File: config.mk
export PLATFORM = ihp-sg13g2
export DESIGN_NAME = jt900h_dma_req
export DESIGN_NICKNAME = d
export VERILOG_FILES = /design/src/rtl/jt900h_dma_pkg.sv /design/src/rtl/jt900h_dma_prio.sv /design/src/rtl/jt900h_dma_req.sv
export SDC_FILE = /design/constraint.sdc
export NUM_CORES = 1
export LEC_CHECK = 0
export BUFFER_PORTS_ARGS = -buffer_cell sg13g2_buf_2
export CORE_MARGIN = 24
export CORE_UTILIZATION = 54
export DETAILED_ROUTE_END_ITERATION = 10
export PLACE_DENSITY_LB_ADDON = 0.05
export REMOVE_ABC_BUFFERS = 1
export SETUP_SLACK_MARGIN = 0.05
export SLEW_MARGIN = 20
export SYNTH_ARGS = -nofsm -noshare
export SYNTH_HDL_FRONTEND = slang
export SYNTH_SLANG_ARGS = --single-unit
File: constraint.sdc
create_clock -name clk -period 1.5 [get_ports clk]
set_input_delay 0.3 -clock clk [delete_from_list [all_inputs] [get_ports clk]]
set_output_delay 0.3 -clock clk [all_outputs]
set_load 0.005 [all_outputs]
File: src/rtl/jt900h_dma_pkg.sv
// Purpose : shared constants and FSM encoding for the DMA request block and the uDMA.
// Latency : n/a (package only).
// Backpr. : n/a (package only).
package jt900h_dma_pkg;

    localparam int DMA_CH = 4;   // channel count, shared with the uDMA
    localparam int CH_W   = 2;   // channel index width
    localparam int VEC_W  = 5;   // start-vector width
    localparam int SRC_N  = 32;  // interrupt source count

    typedef enum logic [1:0] {
        ST_IDLE = 2'd0,
        ST_REQ  = 2'd1,
        ST_XFER = 2'd2
    } dma_st_t;

endpackage

File: src/rtl/jt900h_dma_prio.sv
// Purpose : fixed-priority 4-to-2 encoder, channel 0 has highest priority.
// Latency : combinational.
// Backpr. : none.
// Ports   : req  - pending channel bits
//           idx  - lowest-numbered set bit of req (0 when none set)
//           vld  - at least one bit of req is set
module jt900h_dma_prio
    import jt900h_dma_pkg::*;
(
    input  logic [DMA_CH-1:0] req,
    output logic [CH_W-1:0]   idx,
    output logic              vld
);

    always_comb begin
        vld = |req;
        idx = '0;
        // Scan downwards so the lowest set bit is the last to assign idx.
        for (int n = DMA_CH - 1; n >= 0; n--) begin
            if (req[n]) idx = CH_W'(n);
        end
    end

endmodule

File: src/rtl/jt900h_dma_req.sv
// Purpose : maps interrupt strobes onto four DMA channels and requests transfers from the uDMA.
// Latency : strobe -> dma_req two cen-cycles; one idle cen-cycle between consecutive requests.
// Backpr. : request held until dma_ack; next request waits for dma_done; cen=0 freezes everything.
// Ports   : clk/rst_n/cen        - clock, async active-low reset, clock enable
//           int_stb/int_pass     - interrupt strobes in, uncaptured strobes out
//           dmav_we/sel/din/dout - start-vector register write and combinational readback
//           tc_clr               - per-channel terminal-count clear from the uDMA
//           dma_req/ch/ack/done  - request handshake with the uDMA
module jt900h_dma_req
    import jt900h_dma_pkg::*;
(
    input  logic                clk,
    input  logic                rst_n,
    input  logic                cen,
    input  logic [SRC_N-1:0]    int_stb,
    input  logic                dmav_we,
    input  logic [CH_W-1:0]     dmav_sel,
    input  logic [VEC_W-1:0]    dmav_din,
    output logic [VEC_W-1:0]    dmav_dout,
    input  logic [DMA_CH-1:0]   tc_clr,
    output logic                dma_req,
    output logic [CH_W-1:0]     dma_ch,
    input  logic                dma_ack,
    input  logic                dma_done,
    output logic [SRC_N-1:0]    int_pass
);

    logic [VEC_W-1:0]  vec [DMA_CH];
    logic [DMA_CH-1:0] pend;
    logic [DMA_CH-1:0] cap;       // strobe on this channel's vector this cycle
    logic [DMA_CH-1:0] dis;       // channel being disabled this cycle
    logic [DMA_CH-1:0] ack_clr;   // pend bit retired by the uDMA ack
    logic [SRC_N-1:0]  claimed;   // sources owned by an enabled channel
    logic [CH_W-1:0]   win_ch;
    logic              win_vld;
    dma_st_t           st;

    assign dmav_dout = vec[dmav_sel];
    assign int_pass  = int_stb & ~claimed;

    always_comb begin
        cap     = '0;
        dis     = '0;
        claimed = '0;
        for (int n = 0; n < DMA_CH; n++) begin
            cap[n] = (vec[n] != '0) && int_stb[vec[n]];
            // Either a clear or a zero write turns the channel off.
            dis[n] = tc_clr[n] || (dmav_we && dmav_sel == CH_W'(n) && dmav_din == '0);
            // Vector 0 means disabled, so source 0 is never claimed.
            if (vec[n] != '0) claimed[vec[n]] = 1'b1;
        end
    end

    always_comb begin
        ack_clr = '0;
        if (st == ST_REQ && dma_ack) ack_clr[dma_ch] = 1'b1;
    end

    jt900h_dma_prio u_prio (
        .req (pend),
        .idx (win_ch),
        .vld (win_vld)
    );

    // Vector registers and pending flags.
    always_ff @(posedge clk or negedge rst_n) begin
        if (!rst_n) begin
            for (int n = 0; n < DMA_CH; n++) vec[n] <= '0;
            pend <= '0;
        end else if (cen) begin
            for (int n = 0; n < DMA_CH; n++) begin
                if (tc_clr[n])
                    vec[n] <= '0;
                else if (dmav_we && dmav_sel == CH_W'(n))
                    vec[n] <= dmav_din;
            end
            // A fresh capture outranks the ack clear; disabling outranks both.
            pend <= ((pend & ~ack_clr) | cap) & ~dis;
        end
    end

    // Request state machine with registered outputs.
    always_ff @(posedge clk or negedge rst_n) begin
        if (!rst_n) begin
            st      <= ST_IDLE;
            dma_req <= 1'b0;
            dma_ch  <= '0;
        end else if (cen) begin
            case (st)
                ST_IDLE: begin
                    if (win_vld) begin
                        st      <= ST_REQ;
                        dma_req <= 1'b1;
                        dma_ch  <= win_ch;
                    end
                end
                ST_REQ: begin
                    if (dis[dma_ch]) begin
                        // Channel switched off before the uDMA took it.
                        st      <= ST_IDLE;
                        dma_req <= 1'b0;
                    end else if (dma_ack) begin
                        st      <= ST_XFER;
                        dma_req <= 1'b0;
                    end
                end
                ST_XFER: begin
                    // A running transfer is never aborted; only done ends it.
                    if (dma_done) st <= ST_IDLE;
                end
                default: begin
                    st      <= ST_IDLE;
                    dma_req <= 1'b0;
                end
            endcase
        end
    end

endmodule
* After elaboration in Yosys (flattened, before gate mapping)
Cells that the tools add are included.
** Word-level totals
- Register bits after elaboration :: 29
- Input bits :: 49
- Output and inout bits :: 40
- Logic and storage cells :: 129
** Operators by class
- Magnitude comparators :: 11
- Equality and inequality tests :: 8
- Muxes and demuxes :: 49
- Bitwise gates (word level) :: 12
- Reduce and logical (&&, ||, !) cells :: 41
** Operators by type and width (count)
- 32-bit 2-to-1 mux :: 4
- 32-bit OR :: 3
- 5-bit 2-to-1 mux :: 10
- 32-bit AND :: 1
- 32-bit inverter :: 1
- 5-bit by 6-bit < comparator with 1-bit output (second input constant) :: 4
- 1-bit binary-select mux with 5-bit select :: 4
- 1-bit demux with 5-bit select :: 4
- 5-bit by 1-bit greater-or-equal comparator with 1-bit output (second input constant) :: 4
- 5-bit nonzero test :: 4
- 1-bit logical AND :: 18
- 2-bit 2-to-1 mux :: 8
- 1-bit 2-to-1 mux :: 13
- 5-bit binary-select mux with 2-bit select :: 1
- 4-bit AND :: 2
- 4-bit inverter :: 2
- 2-bit AND reduction :: 4
- 4-bit AND reduction :: 2
- 2-bit nonzero test :: 4
- 2-bit == test (second input constant) :: 3
- 2-bit one-hot mux with 3 select lines :: 1
- 5-bit logical NOT :: 1
- 2-bit by 1-bit == test with 1-bit output (second input constant) :: 2
- 2-bit logical NOT :: 2
- other kinds (16) :: 19

* Longest topological paths before layout
Gate-level depths: netlist of the first run.
- Depth in word-level cells :: 13
- Gate-level depth with buffers :: 8
- Mapped depth without buffers :: 6

* By module
Synthesis of the first run repeated with hierarchy kept, for this count alone.
** Unflattened totals
- Cell total of the unflattened synthesis :: 584
- Area, all modules :: 7309.7 µm²
** Modules (own cells, without submodules)
- jt900h_dma_req :: instances 1, cells each 578, area each 7248.0 µm², sequential area each 1420.7 µm²
- jt900h_dma_prio :: instances 1, cells each 6, area each 61.7 µm², sequential area each 0.0 µm²

* Worst setup path before layout of the first run
Ideal clock, no wire load.
- Path type :: register to output
- From :: register vec[16] (netlist bit)
- To :: output port int_pass[27]
- Data arrival time :: 885 ps
- Data required time :: 1200 ps
- Setup slack :: 315 ps
- Cell stages (with the launch flop) :: 8
- Path buffers :: 4
- Cell sequence :: dfrbpq_1 > buf_8 > buf_4 > buf_8 > and2_1 > buf_2 > a221oi_1 > and3_1
** On the way
- Cells in the longest elaborated chain, start to end :: 13
- Elaborated cells on any way between the ends :: 15
- Those cells by class :: 2 x order compare; 6 x mux; 5 x bitwise; 2 x reduce/logical
** RTL lines
- from (decl) :: RTL line jt900h_dma_req.sv:28 : logic [VEC_W-1:0] vec [DMA_CH];
- from (signal, indexed assignment) :: RTL line jt900h_dma_req.sv:75 : vec[n] <= dmav_din;
- 5-bit by 6-bit < comparator with 1-bit output (implied by the code) or 5-bit by 1-bit greater-or-equal comparator with 1-bit output (tied branches) :: RTL line jt900h_dma_req.sv:50 : if (vec[n] != '0) claimed[vec[n]] = 1'b1;
- 1-bit logical AND (implied by the code) :: RTL line jt900h_dma_req.sv:50
- 1-bit 2-to-1 mux (implied by the code) :: RTL line jt900h_dma_req.sv:50
- 1-bit demux with 5-bit select :: RTL line jt900h_dma_req.sv:50
- 32-bit 2-to-1 mux * :: RTL line jt900h_dma_req.sv:50
- 32-bit OR (no source line)
- 32-bit 2-to-1 mux * :: RTL line jt900h_dma_req.sv:50
- 32-bit OR (no source line)
- 32-bit 2-to-1 mux * :: RTL line jt900h_dma_req.sv:50
- 32-bit OR (no source line)
- 32-bit 2-to-1 mux * :: RTL line jt900h_dma_req.sv:50
- 32-bit inverter * :: RTL line jt900h_dma_req.sv:39 : assign int_pass = int_stb & ~claimed;
- 32-bit AND * :: RTL line jt900h_dma_req.sv:39
- to (decl) :: RTL line jt900h_dma_req.sv:25 : output logic [SRC_N-1:0] int_pass
Every way passes the cells marked *; elsewhere a longest branch is shown, timed or not.

* Final worst setup path of the first run
- From :: register vec[1] (netlist bit)
- To :: output port int_pass[4]
** On the way
- Cells in the longest elaborated chain, start to end :: 8
- Elaborated cells on any way between the ends :: 10
- Those cells by class :: 2 x order compare; 3 x mux; 3 x bitwise; 2 x reduce/logical
** RTL lines (RTL line)
- 5-bit by 6-bit < comparator with 1-bit output (implied by the code) or 5-bit by 1-bit greater-or-equal comparator with 1-bit output (tied branches) :: jt900h_dma_req.sv:50
- 1-bit logical AND (implied by the code) :: jt900h_dma_req.sv:50
- 1-bit 2-to-1 mux (implied by the code) :: jt900h_dma_req.sv:50
- 1-bit demux with 5-bit select :: jt900h_dma_req.sv:50
- 32-bit OR (no source line)
- 32-bit 2-to-1 mux * :: jt900h_dma_req.sv:50
- 32-bit inverter * :: jt900h_dma_req.sv:39
- 32-bit AND * :: jt900h_dma_req.sv:39
Marked as above.

==> results of run 1 <==
## layout make-up
| class | count | area share, % |
|---|---|---|
| Inverter | 16 | 1.20 |
| Timing Repair Buffer | 198 | 21.0 |
| Clock buffer | 9 | 1.46 |
| Sequential cell | 29 | 16.3 |
| Clock inverter | 3 | 0.183 |
| Multi-Input combinational cell | 453 | 59.8 |
## cell usage in the layout (no fill, tap or decap), types with 14 or more instances in the layout
cell,Yosys,routed
a21oi_1,21,21
nor2b_2,7,14
buf_2,15,107
nor2_1,35,31
dfrbpq_2,0,19
nand2b_1,26,24
nand3_1,20,20
buf_4,8,16
a22oi_1,54,54
buf_1,17,72
nor2b_1,23,16
mux2_1,63,63
o21ai_1,55,55
and3_1,23,20
nand2_1,36,29
## worst max path at each step
stage	endpoint	cells after the start
5_1_grt	int_pass[4]	6
3_5_place_dp	pend[2]	7
4_1_cts	int_pass[10]	5
3_3_place_gp	pend[2]	7
2_1_floorplan	pend[3]	6
6_report	int_pass[4]	6
## power groups by stage
stage | Sequential, mW | Combinational, mW | Clock (mW)
after floorplan | 1.42 | 0.753 | 0
after global placement | 1.39 | 1.32 | 0
after detailed placement | 1.40 | 1.33 | 0
after CTS | 1.39 | 1.38 | 0.422
after global routing | 1.42 | 1.66 | 0.465
final | 1.40 | 1.54 | 0.419
## flip-flops by register name, indices dropped and copies added (netlist names)
| register | cells |
|---|---|
| dma_req | 1 |
| pend | 4 |
| st | 2 |
| vec | 20 |
| dma_ch | 2 |
## timing repair
action / CTS / global route
setup buffers: 16 / 37
gates resized for setup: 30 / 50
endpoints found under the setup margin: 31 / 32
pin swaps: 5 / 15
## metal layers
metal,routed length [um],share of wire (%),track usage (%),up-vias
Metal1,-,-,-,2339
Metal2,11000,45,27.0,2368
Metal4,1990,8.2,0.925,19
Metal3,11100,46,18.9,322
Metal5,112,0.46,0.0396,-
## cell families (layout without fill, tap and decap cells)
kind of cell	count (synthesis)	after routing	share of synthesized area, %
AO/OA/AOI/OAI	141	141	19.2
flip-flops	29	29	19.1
buffers and inverters	69	226	10.5
AND/OR/NAND/NOR	240	240	31.1
multiplexers	72	72	20.0
## metrics by stage
| stage | worst slack (ps) | instances | utilization, % | hold slack [ps] | total power [mW] |
|---|---|---|---|---|---|
| 2_1_floorplan | 176 | 498 | - | 277 | 2.17 |
| 3_3_place_gp | 135 | 643 | 60.3 | 295 | 2.71 |
| 3_5_place_dp | 136 | 643 | 60.3 | 301 | 2.73 |
| 4_1_cts | 27.9 | 671 | 63.4 | 287 | 3.20 |
| 5_1_grt | 19.1 | 708 | 67.2 | 276 | 3.54 |
| 6_report | 76.1 | 708 | 67.2 | 291 | 3.37 |
==> run summary, run 1 <==
Area of the multi-input gates = 0.00534 mm^2
R2r setup slk = 160 ps
Crit path capture type = output pin
Synth top area share = 19.1%
Layout fillers = 711
First-pass DRT Iterations = 5
Internal Pwr Total = 2.24 mW
Top Ports = 89
Layout net count = 756
Buffers plus inverters on the worst setup path = 2
Routed WL = 24200 um
Slew @ Worst Pin = 288 ps
Per-cell routed wire length = 34.2 um
Ant. Diodes = 0
FP Rows = 30
Die Ht = 165 um
CP max stage delay = 240 ps
Hold Buf Count CTS = 0
Fmax = 702 MHz
Synth area leaders = dfrbpq_1, mux2_1, a22oi_1
Die W = 165 um
First-pass GRT wire length = 34400 um
Longest Clk Path Bufs = 2
Switching Share = 33.4%
Worst Skew = 4.74 ps
Outcome = completed
Net Switching = 1.12 mW
Power per Cell Area = 377 mW/mm^2
Synthesis Warnings = 1
Hold WC Path Type = input port to async pin
Worst-path maximum fanout = 8
Clock latency on the worst-skew pair = 220 ps
Clock power frac = 12.4%
H-Tree Depth = 3
Mapped Area = 0.00743 mm^2
CTS tree = done
Crit path required time = 1200 ps
Final Instance Area = 0.00893 mm^2
Post-route ant nets = 0
Average cell area after synthesis = 13.5 um^2
Total congestion overflow = 0
Slew Limit Fails = 0
Vias = 5048
Origin of the worst setup path = vec[1]
Pins over their fanout limit = 0
Sequential power share = 41.7%
Register area share after synthesis = 19.1%
Sink Count = 29
Vias per cell = 7.13
Top post-synthesis cells by count = mux2_1, o21ai_1, a22oi_1
Final Cycle Share = 94.9%
Clock root buffer = buf_4
Register area = 0.00146 mm^2
Vias in the first global route = 4741
Die area = 0.0273 mm^2
Worst setup path category = flip-flop to output pin
GRT Total Usage = 11.5%
CP cell instances = buf_4 -> or2_1 -> o21ai_1 -> a221oi_1 -> and2_1 -> buf_2
Drt first-iter violations = 377
Critical-path top delay cell = dfrbpq_2
Placed cell area = 0.00801 mm^2
# Max-Cap Violations = 0
Most frequent cell after synthesis = mux2_1
Top FF cell, synth = dfrbpq_1
Startpoint Class = flip-flop
Port Buffers = 88
Final hold vios = 0
Core Area = 0.0133 mm^2
Largest net degree at the start of global routing = 9
Area growth syn-to-layout = 20.1%
Endpoints failing setup = 0
Number of buffers created by CTS = 9
HPWL Detailed = 18900 um
Peak VDD IR = 0.00621 V
Clock-pin slew on the worst setup and hold paths = 40 ps
Synth Instances = 551
Share of layout cells above drive strength 1 = 31.1%
Combinational share of power = 45.9%
LEAKAGE = 325 nW
Unrepaired setup endpoints after global routing = yes
Critical path's top delay family = flip-flops
Initial Utilization = 56.0%
# DRC = 0
Max_slew headroom = 88.5%
Setup tns final = 0 ps
Synth Register Bits = 29
Min Tclk post-route = 1420 ps
Leading area contributor after synthesis = dfrbpq_1
Worst reg2reg endpoint = pend[0]
Reg2Reg Depth = 7
Routability congestion estimate = 0.568
Worst R2R Start = vec[16]
Worst Path Arrival = 1120 ps
Netlist cell types = 35
Initial antenna violation count = 0
Tapcells inserted = 0
(Power assumes the default switching activity.)
==> run 2, diff against run 1 <==
==> constraint.sdc (replaced) <==
create_clock -name clk -period 1.5 [get_ports clk]
set_input_delay 0.225 -clock clk [delete_from_list [all_inputs] [get_ports clk]]
set_output_delay 0.225 -clock clk [all_outputs]
set_load 0.005 [all_outputs]
==> run 2 against run 1 <==
Net effect: register-to-register slack worse by 20 ps; hold slack worse by 92 ps; combinational power is 6% lower; cell count is 5.1% lower; count of clock-buffer cells in the layout stayed put; clock skew hardly changed; critical path type unchanged; critical endpoint is now int_pass[10]; highest routed layer unchanged.
==> run summary, run 2 (synthesis gave the netlist of run 1 again) <==
Core Area = 0.0133 mm^2 (unchanged)
FP Rows = 30 (unchanged)
R2r setup slk = 140 ps (was 160 ps)
Total congestion overflow = 0 (unchanged)
Vias per cell = 7.20 (was 7.13)
Post-route ant nets = 0 (unchanged)
GRT Total Usage = 11.2% (was 11.5%)
Area growth syn-to-layout = 14.6% (was 20.1%)
# DRC = 0 (unchanged)
Worst-path maximum fanout = 4 (was 8)
Top Registers = vec x20, pend x4 (unchanged)
Most frequent cells in the layout = buf_2, mux2_1, o21ai_1, a22oi_1, buf_1 (was buf_2, buf_1, mux2_1, o21ai_1, a22oi_1)
Hold WC Path Type = input port to async pin (unchanged)
Clock latency on the worst-skew pair = 220 ps (about the same)
Die Ht = 165 um (unchanged)
Crit path required time = 1270 ps (was 1200 ps)
# Max-Cap Violations = 0 (unchanged)
Register area = 0.00144 mm^2 (was 0.00146 mm^2)
Worst setup path category = flip-flop to output pin (unchanged)
CP max stage delay = 230 ps (was 240 ps)
Largest net degree at the start of global routing = 9 (unchanged)
Startpoint Class = flip-flop (unchanged)
Power per Cell Area = 383 mW/mm^2 (was 377 mW/mm^2)
Peak VDD IR = 0.00585 V (was 0.00621 V)
Commonest non-fill, non-tap cell in the layout = buf_2 (unchanged)
LEAKAGE = 343 nW (was 325 nW)
Min Tclk post-route = 1400 ps (was 1420 ps)
Share of layout cells above drive strength 1 = 28.1% (was 31.1%)
Worst Skew = 4.61 ps (was 4.74 ps)
Ant. Diodes = 0 (unchanged)
Endpoints failing setup = 0 (unchanged)
Top Ports = 89 (unchanged)
Area of the multi-input gates = 0.00532 mm^2 (was 0.00534 mm^2)
Worst reg2reg endpoint = pend[1] (was pend[0])
Outcome = completed (unchanged)
Sink Count = 29 (unchanged)
Setup tns final = 0 ps (unchanged)
Slew Limit Fails = 0 (unchanged)
Largest Register = vec (unchanged)
HPWL Detailed = 18900 um (about the same)
Largest register FFs = 20 (unchanged)
Final hold vios = 0 (unchanged)
Initial antenna violation count = 0 (unchanged)
Final Cycle Share = 93.6% (was 94.9%)
Buffers plus inverters on the worst setup path = 1 (was 2)
Critical-path top delay cell = dfrbpq_1 (was dfrbpq_2)
Number of buffers created by CTS = 9 (unchanged)
Clock root buffer = buf_4 (unchanged)
Critical path's top delay family = simple AND/OR/NAND/NOR gates (was flip-flops)
H-Tree Depth = 3 (unchanged)
Fmax = 712 MHz (was 702 MHz)
Die area = 0.0273 mm^2 (unchanged)
Hold Slack = 199 ps (was 291 ps)
Initial Utilization = 56.0% (unchanged)
Slew @ Worst Pin = 306 ps (was 288 ps)
First-pass GRT wire length = 33700 um (was 34400 um)
CP Depth = 6 (unchanged)
Vias = 4837 (was 5048)
Vias in the first global route = 4636 (was 4741)
Worst Path Arrival = 1180 ps (was 1120 ps)
Per-cell routed wire length = 35.0 um (was 34.2 um)
Routability congestion estimate = 0.588 (was 0.568)
Die W = 165 um (unchanged)
Drt first-iter violations = 410 (was 377)
Max_slew headroom = 87.8% (was 88.5%)
Clock-pin slew on the worst setup and hold paths = 40 ps (about the same)
Reg2Reg Depth = 6 (was 7)
Unrepaired setup endpoints after global routing = yes (unchanged)
Hold Buf Count CTS = 0 (unchanged)
First-pass DRT Iterations = 5 (unchanged)
CP cell instances = nor2b_1 -> nor2b_2 -> a22oi_1 -> o21ai_1 -> nor2_1 -> buf_2 (was buf_4 -> or2_1 -> o21ai_1 -> a221oi_1 -> and2_1 -> buf_2)
Routed WL = 23500 um (was 24200 um)
Layout fillers = 735 (was 711)
Tapcells inserted = 0 (unchanged)
Worst R2R Start = vec[11] (was vec[16])
Longest Clk Path Bufs = 2 (unchanged)
Layout net count = 720 (was 756)
Crit path capture type = output pin (unchanged)
Pins over their fanout limit = 0 (unchanged)
CTS tree = done (unchanged)
Port Buffers = 88 (unchanged)
run 2: cell types whose count changed in the layout (fill, tap and decap cells not counted), sizes merged:
| cell | before | now |
|---|---|---|
| buf | 207 | 171 |
run 2: per-stage QoR:
stage | std cells | total power [mW] | instance area [um^2] | setup slack (ps) | util [%]
floorplan | 498 | 2.17 | 6750 | 176 | -
global placement | 647 | 2.71 | 8010 | 132 | 60.3
detailed placement | 647 | 2.73 | 8010 | 134 | 60.3
CTS | 661 | 3.17 | 8250 | 44.3 | 62.1
global route | 672 | 3.43 | 8520 | 2.65 | 64.2
finish | 672 | 3.27 | 8520 | 95.5 | 64.2
run 2: timing repair:
| action | CTS | global route |
|---|---|---|
| setup buffers | 2 | 11 |
| gates resized for setup | 19 | 30 |
| pin swaps | 0 | 7 |
| endpoints found under the setup margin | 29 | 32 |
run 2: worst max path at each step:
stage | start | end | slack [ps]
3_5_place_dp | vec[11] | pend[1] | 130
4_1_cts | vec[6] | int_pass[18] | 40
5_1_grt | vec[3] | int_pass[10] | 3
2_1_floorplan | vec[0] | pend[3] | 180
3_3_place_gp | vec[1] | int_pass[10] | 130
6_report | vec[3] | int_pass[10] | 100
run 2: cell type report:
type / instances / share of cell area [%]
clock buffer: 9 / 1.53
timing repair buffer: 162 / 17.8
inverter: 16 / 1.21
sequential: 29 / 16.9
clock inverter: 3 / 0.192
multi-input combinational: 453 / 62.4
run 2: metal layers:
layer / part of all wire, % / wire length [um] / track usage [%]
Metal4: 8.0 / 1880 / 1.23
Metal3: 47 / 11100 / 19.0
Metal5: 0.56 / 131 / 0.145
Metal2: 44 / 10400 / 25.2
run 2: power breakdown:
group          total, mW  switching (mW)  internal, mW
Clock              0.417           0.192         0.225
Combinational       1.45           0.764         0.689
Sequential          1.40           0.144          1.25
